**src/rtl/reg_dump_uart.sv**
```systemverilog
// Register-file dump serializer: snapshots the 1024-bit debug bus on a trigger
// and streams a header byte plus 128 register bytes out as 8N1 UART frames.
`timescale 1ns/1ps

module reg_dump_uart #(
   parameter int          CLKS_PER_BIT = 434,
   parameter logic [7:0]  HEADER       = 8'hA5
) (
   input  logic          clk,
   input  logic          reset_n,
   input  logic [1023:0] regs,
   input  logic          trigger,
   output logic          tx,
   output logic          busy,
   output logic          done
);

   localparam int               BAUD_W    = (CLKS_PER_BIT > 1) ? $clog2(CLKS_PER_BIT) : 1;
   localparam logic [BAUD_W-1:0] BAUD_LAST = BAUD_W'(CLKS_PER_BIT - 1);
   localparam logic [7:0]       LAST_BYTE = 8'd128;

   typedef enum logic [1:0] {S_IDLE, S_START, S_DATA, S_STOP} state_e;

   state_e              state_q, state_d;
   logic [1023:0]       snap_q, snap_d;
   logic [7:0]          byte_idx_q, byte_idx_d;
   logic [2:0]          bit_idx_q, bit_idx_d;
   logic [BAUD_W-1:0]   baud_q, baud_d;
   logic                tx_q, tx_d;
   logic                busy_q, busy_d;
   logic                done_q, done_d;

   logic [6:0]          data_idx;
   logic [7:0]          cur_byte;
   logic                baud_done;

   // Byte k>0 is byte (3 - (k-1)%4) of register (k-1)/4, so MSB first per register.
   always_comb begin
      data_idx = byte_idx_q[6:0] - 7'd1;
      cur_byte = (byte_idx_q == 8'd0) ? HEADER
                                      : snap_q[{data_idx[6:2], ~data_idx[1:0], 3'b000} +: 8];
   end

   assign baud_done = (baud_q == BAUD_LAST);

   // NOTE: every _d gets its default first, so no path through the case can infer a latch.
   always_comb begin
      state_d    = state_q;
      snap_d     = snap_q;
      byte_idx_d = byte_idx_q;
      bit_idx_d  = bit_idx_q;
      baud_d     = '0;
      tx_d       = tx_q;
      busy_d     = busy_q;
      done_d     = 1'b0;

      if (state_q != S_IDLE) begin
         baud_d = baud_done ? '0 : baud_q + 1'b1;
      end

      unique case (state_q)
         S_IDLE: begin
            if (trigger) begin
               snap_d     = regs;
               byte_idx_d = 8'd0;
               bit_idx_d  = 3'd0;
               busy_d     = 1'b1;
               tx_d       = 1'b0;
               state_d    = S_START;
            end
         end
         S_START: begin
            if (baud_done) begin
               bit_idx_d = 3'd0;
               tx_d      = cur_byte[0];
               state_d   = S_DATA;
            end
         end
         S_DATA: begin
            if (baud_done) begin
               if (bit_idx_q == 3'd7) begin
                  tx_d    = 1'b1;
                  state_d = S_STOP;
               end else begin
                  bit_idx_d = bit_idx_q + 3'd1;
                  tx_d      = cur_byte[bit_idx_q + 3'd1];
               end
            end
         end
         S_STOP: begin
            if (baud_done) begin
               if (byte_idx_q == LAST_BYTE) begin
                  byte_idx_d = 8'd0;
                  busy_d     = 1'b0;
                  done_d     = 1'b1;
                  state_d    = S_IDLE;
               end else begin
                  // Next frame's start bit follows the stop bit with no idle gap.
                  byte_idx_d = byte_idx_q + 8'd1;
                  tx_d       = 1'b0;
                  state_d    = S_START;
               end
            end
         end
         default: state_d = S_IDLE;
      endcase
   end

   // NOTE: state registers use non-blocking assignments so every flop samples pre-edge values.
   // NOTE: the wide snapshot is reset too, so a dump can never expose stale pre-reset data.
   always_ff @(posedge clk or negedge reset_n) begin
      if (!reset_n) begin
         state_q    <= S_IDLE;
         snap_q     <= '0;
         byte_idx_q <= 8'd0;
         bit_idx_q  <= 3'd0;
         baud_q     <= '0;
         tx_q       <= 1'b1;
         busy_q     <= 1'b0;
         done_q     <= 1'b0;
      end else begin
         state_q    <= state_d;
         snap_q     <= snap_d;
         byte_idx_q <= byte_idx_d;
         bit_idx_q  <= bit_idx_d;
         baud_q     <= baud_d;
         tx_q       <= tx_d;
         busy_q     <= busy_d;
         done_q     <= done_d;
      end
   end

   assign tx   = tx_q;
   assign busy = busy_q;
   assign done = done_q;

endmodule

```
**config.mk**
```make
export PLATFORM = asap7
export DESIGN_NAME = reg_dump_uart
export DESIGN_NICKNAME = d
export VERILOG_FILES = /design/src/rtl/reg_dump_uart.sv
export SDC_FILE = /design/constraint.sdc
export NUM_CORES = 2
export LEC_CHECK = 0
export BUFFER_PORTS_ARGS = -buffer_cell BUFx2_ASAP7_75t_R
export CORE_ASPECT_RATIO = 1.25
export CORE_MARGIN = 1.5
export CORE_UTILIZATION = 52
export CORNER = TC
export CTS_BUF_LIST = BUFx4_ASAP7_75t_R BUFx8_ASAP7_75t_R BUFx16f_ASAP7_75t_R
export DETAILED_ROUTE_END_ITERATION = 10
export GPL_ROUTABILITY_DRIVEN = 0
export PLACE_DENSITY = 0.79
export RECOVER_POWER = 50
export SLEW_MARGIN = 10
export SYNTH_ARGS = -nofsm -noshare
export SYNTH_HDL_FRONTEND = slang
export SYNTH_SLANG_ARGS = --single-unit
```
**constraint.sdc**
```tcl
# times in ps, capacitances in fF
create_clock -name clk -period 430 [get_ports clk]
set_clock_uncertainty 10 [all_clocks]
set_input_delay 43 -clock clk [delete_from_list [all_inputs] [get_ports clk]]
set_output_delay 43 -clock clk [all_outputs]
set_load 0.5 [all_outputs]
```
==> impl_metrics.py <==
metrics = {
    "status": {
        "outcome": "complete, but fails checks",
        "violations": "max-slew violations, negative setup slack",
    },
    "clock_network": {
        "cts_tree": "built",
        "cts.clk_slew.worst_paths_ps": 21,
        "clock_sinks": 1049,
        "clock_latency_ps": 92,
        "clk_path_buf_depth": 3,
        "numCtsBuffers": 53,
        "clockRootBuffer": "BUFx16f",
        "h-tree-depth": 2,
    },
    "power": {
        "power.total_mw": 14.9,
        "p_leak_nw": 896,
        "p_per_area_nw_per_um2": 12900,
        "vdd_ir_drop_max_uv": 6100,
    },
    "drt": {
        "ant_nets": 0,
        "totalWireLength_um": 36200,
        "route.detailed.drc": 0,
        "first_pass_iters": 5,
        "num_vias": 85100,
        "wl_per_cell_um": 3.40,
        "viasPerCell": 8.00,
        "drt_iter0_markers": 3304,
    },
    "yosys": {
        "syn-cell-area_um2": 774,
        "synth-seq-area-share_pct": 51.4,
        "async_flop_share_pct": 100,
        "synth_cells": 5227,
        "ys_seq_elements": 1049,
        "synth.distinct_cells": 43,
        "synth_ff_type": "DFFASRHQNx1",
        "yosys_warnings": 1,
        "postSynthAreaPerCell_um2": 0.148,
    },
    "timing": {
        "period_needed_ps": 491,
        "fin_hold_ws_ps": 1.97,
        "report.final.hold_viol_count": 0,
        "tns_ps": -763,
        "max_freq_mhz": 2040,
        "rsz0062_at_grt": "true",
        "fin_crit_sh_pct": 114,
        "relSlewSlack_pct": -39.9,
        "finalMaxSlewViolations": 538,
        "worst_slew_pin_slew_ps": 448,
        "worst_slack_ps": -61.4,
        "setup_viol": 62,
    },
    "die": {
        "die_h_um": 46.1,
        "die_area_um2": 1730,
        "core_um2": 1480,
        "die_w_um": 37.5,
        "start_util_pct": 52.4,
        "placementRows": 159,
        "pin_count": 1030,
    },
    "critical_path": {
        "crit_path_cell_trace": "BUFx3 > BUFx3 > AND2x2 > BUFx6f > OA211x2 > AO221x1 > NOR2x1 > OR3x1 > AO32x1 > OA21x2 > AO221x1 > AO31x2",
        "worstPathRequired_ps": 499,
        "crit_fanout": 12,
        "cp-start-kind": "flop",
        "path_delay_family": "compound AO/OA/AOI/OAI gates",
        "cp_slowest_stage_delay_ps": 80,
        "end_kind": "flop",
        "cp.arrival_ps": 560,
        "worst-path-buf-inv": 3,
        "cp_slowest_cell": "DFFASRHQNx1",
        "path_class": "reg -> reg",
    },
    "placement": {
        "dp_hpwl_um": 20600,
        "io_buffers": 1029,
        "placed_area_um2": 909,
    },
    "run": {
        "drv_cap": 0,
    },
    "global_route": {
        "grt_pass1_vias": 64500,
        "grt_use_total_pct": 20.1,
        "grt_start_max_net_pins": 215,
        "grt_pass1_wl_um": 41900,
        "overflow": 0,
    },
    "cells_and_area": {
        "final_nets": 11200,
        "stdcell_area_um2": 1150,
        "area_growth_pct": 48.9,
        "layout_commonest_cell": "BUFx2",
        "num_antenna_cells": 0,
        "drive_gt1_share_pct": 50.3,
        "final_cell_mix": "BUFx2, AO21x1, DFFASRHQNx1, TIEHIx1, NOR2x1",
    },
    "worst_hold_path": {
        "worstHoldPathType": "in -> reg",
    },
}
==> worst register-to-register path, stage delays in order, from the launching register on <==
cell and delay [ps]:
DFFASRHQNx1 80, BUFx3 38, BUFx3 41, AND2x2 47, BUFx6f 26, OA211x2 43
AO221x1 33, NOR2x1 23, OR3x1 26, AO32x1 32, OA21x2 27, AO221x1 27
AO31x2 23
==> path summary, 6_finish.rpt <==
kind | from | endpoint | slack, ps | depth (start not counted)
hold reg to reg | snap_q[525] | snap_q[525] | 60 | 2
setup / recovery | byte_idx_q[2] | tx | -61 | 12
max in group asynchronous | reset_n | snap_q[242] | 119 | 5
setup reg to reg | byte_idx_q[2] | tx | -61 | 12
min in group asynchronous | reset_n | tx | 87 | 5
hold / removal | regs[546] | snap_q[546] | 2 | 4
==> area by class of cell <==
cell class	count	area (µm²)
inverters	155	7.07
fillers	4741	326
flip-flops and latches	1049	398
well taps	398	11.6
repair inverters	3	0.394
tie cells	1049	45.9
clock buffers	68	19.5
multi-input cells	3580	338
repair buffers	4313	331
clock inverters	30	2.87
==> report_power, final <==
part,internal (mW),switching (mW),leakage (nW)
Combinational,3.86,2.76,686
Sequential,4.94,1.25,177
Clock,0.990,1.10,33.3
Total,9.79,5.11,896
==> per-stage QoR <==
step	std cells	utilization [%]	setup WS (ps)
after floorplan	6275	-	-11.2
after global placement	7575	61.4	-59.2
after detailed placement	7575	61.4	-60.8
after CTS	9233	70.9	-48.2
after global routing	10600	78.0	-60.4
final	10600	78.0	-61.4
==> kinds of logic (layout without fill, tap and decap cells) <==
kind of cell	after synthesis	in the layout	share of synthesized area, %
AND/OR/NAND/NOR	1730	1731	19.7
XOR/XNOR	16	16	0.331
AO/OA/AOI/OAI	1833	1833	23.4
buffers and inverters	598	4569	5.19
other	1	1049	0.00565
flip-flops	1049	1049	51.4
==> synth_stat cells, drive strengths merged, types with 4 or more instances <==
cell type  instances  area [µm²]
AND2             344        30.2
AND3             110        9.62
AND4              25        2.57
AO21            1292         113
AO22              43        5.64
AO221             46        6.71
AO32              35        4.08
AO33               6       0.875
AOI21              9        1.05
AOI211            12        2.10
AOI221             4       0.816
BUF              443        33.4
DFFASRHQN       1049         398
INV              155        6.81
NAND2            138        12.1
NOR2             901        78.8
OA21              97        9.90
OA211            167        19.5
OA22              62        9.04
OA222              4       0.700
OAI21             22        2.57
OAI22             24        3.50
OR2               23        2.01
OR3              142        12.4
OR4               32        3.27
OR5               12        1.40
XNOR2             10        1.60
XOR2               6       0.962
==> routing by layer <==
| metal | share of wire (%) | routed length (µm) | global-route usage, % | vias to the layer above |
|---|---|---|---|---|
| M7 | 0.086 | 31 | 0 | - |
| M6 | 0.15 | 55 | 0 | 14 |
| M5 | 8.2 | 2960 | 7.02 | 104 |
| M4 | 21 | 7650 | 10.7 | 2161 |
| M3 | 48 | 17400 | 40.7 | 13400 |
| M2 | 22 | 8070 | 40.9 | 42700 |
| M1 | - | - | - | 26800 |
==> flip-flops by register name (all words and copies together), names as in the netlist <==
register / flops
snap_q: 1024
done: 1
bit_idx_q: 3
tx: 1
byte_idx_q: 8
baud_q: 9
state_q: 2
busy: 1
==> what timing repair did <==
item,in CTS,in global routing
resized for setup,59,44
cloned,5,8
setup endpoints to repair,1,24
endpoints found under the hold margin,1149,512
setup buffers,14,10
pin swaps,10,27
hold buffers,1541,1391
Note: power is estimated with default switching activity, not from simulation.
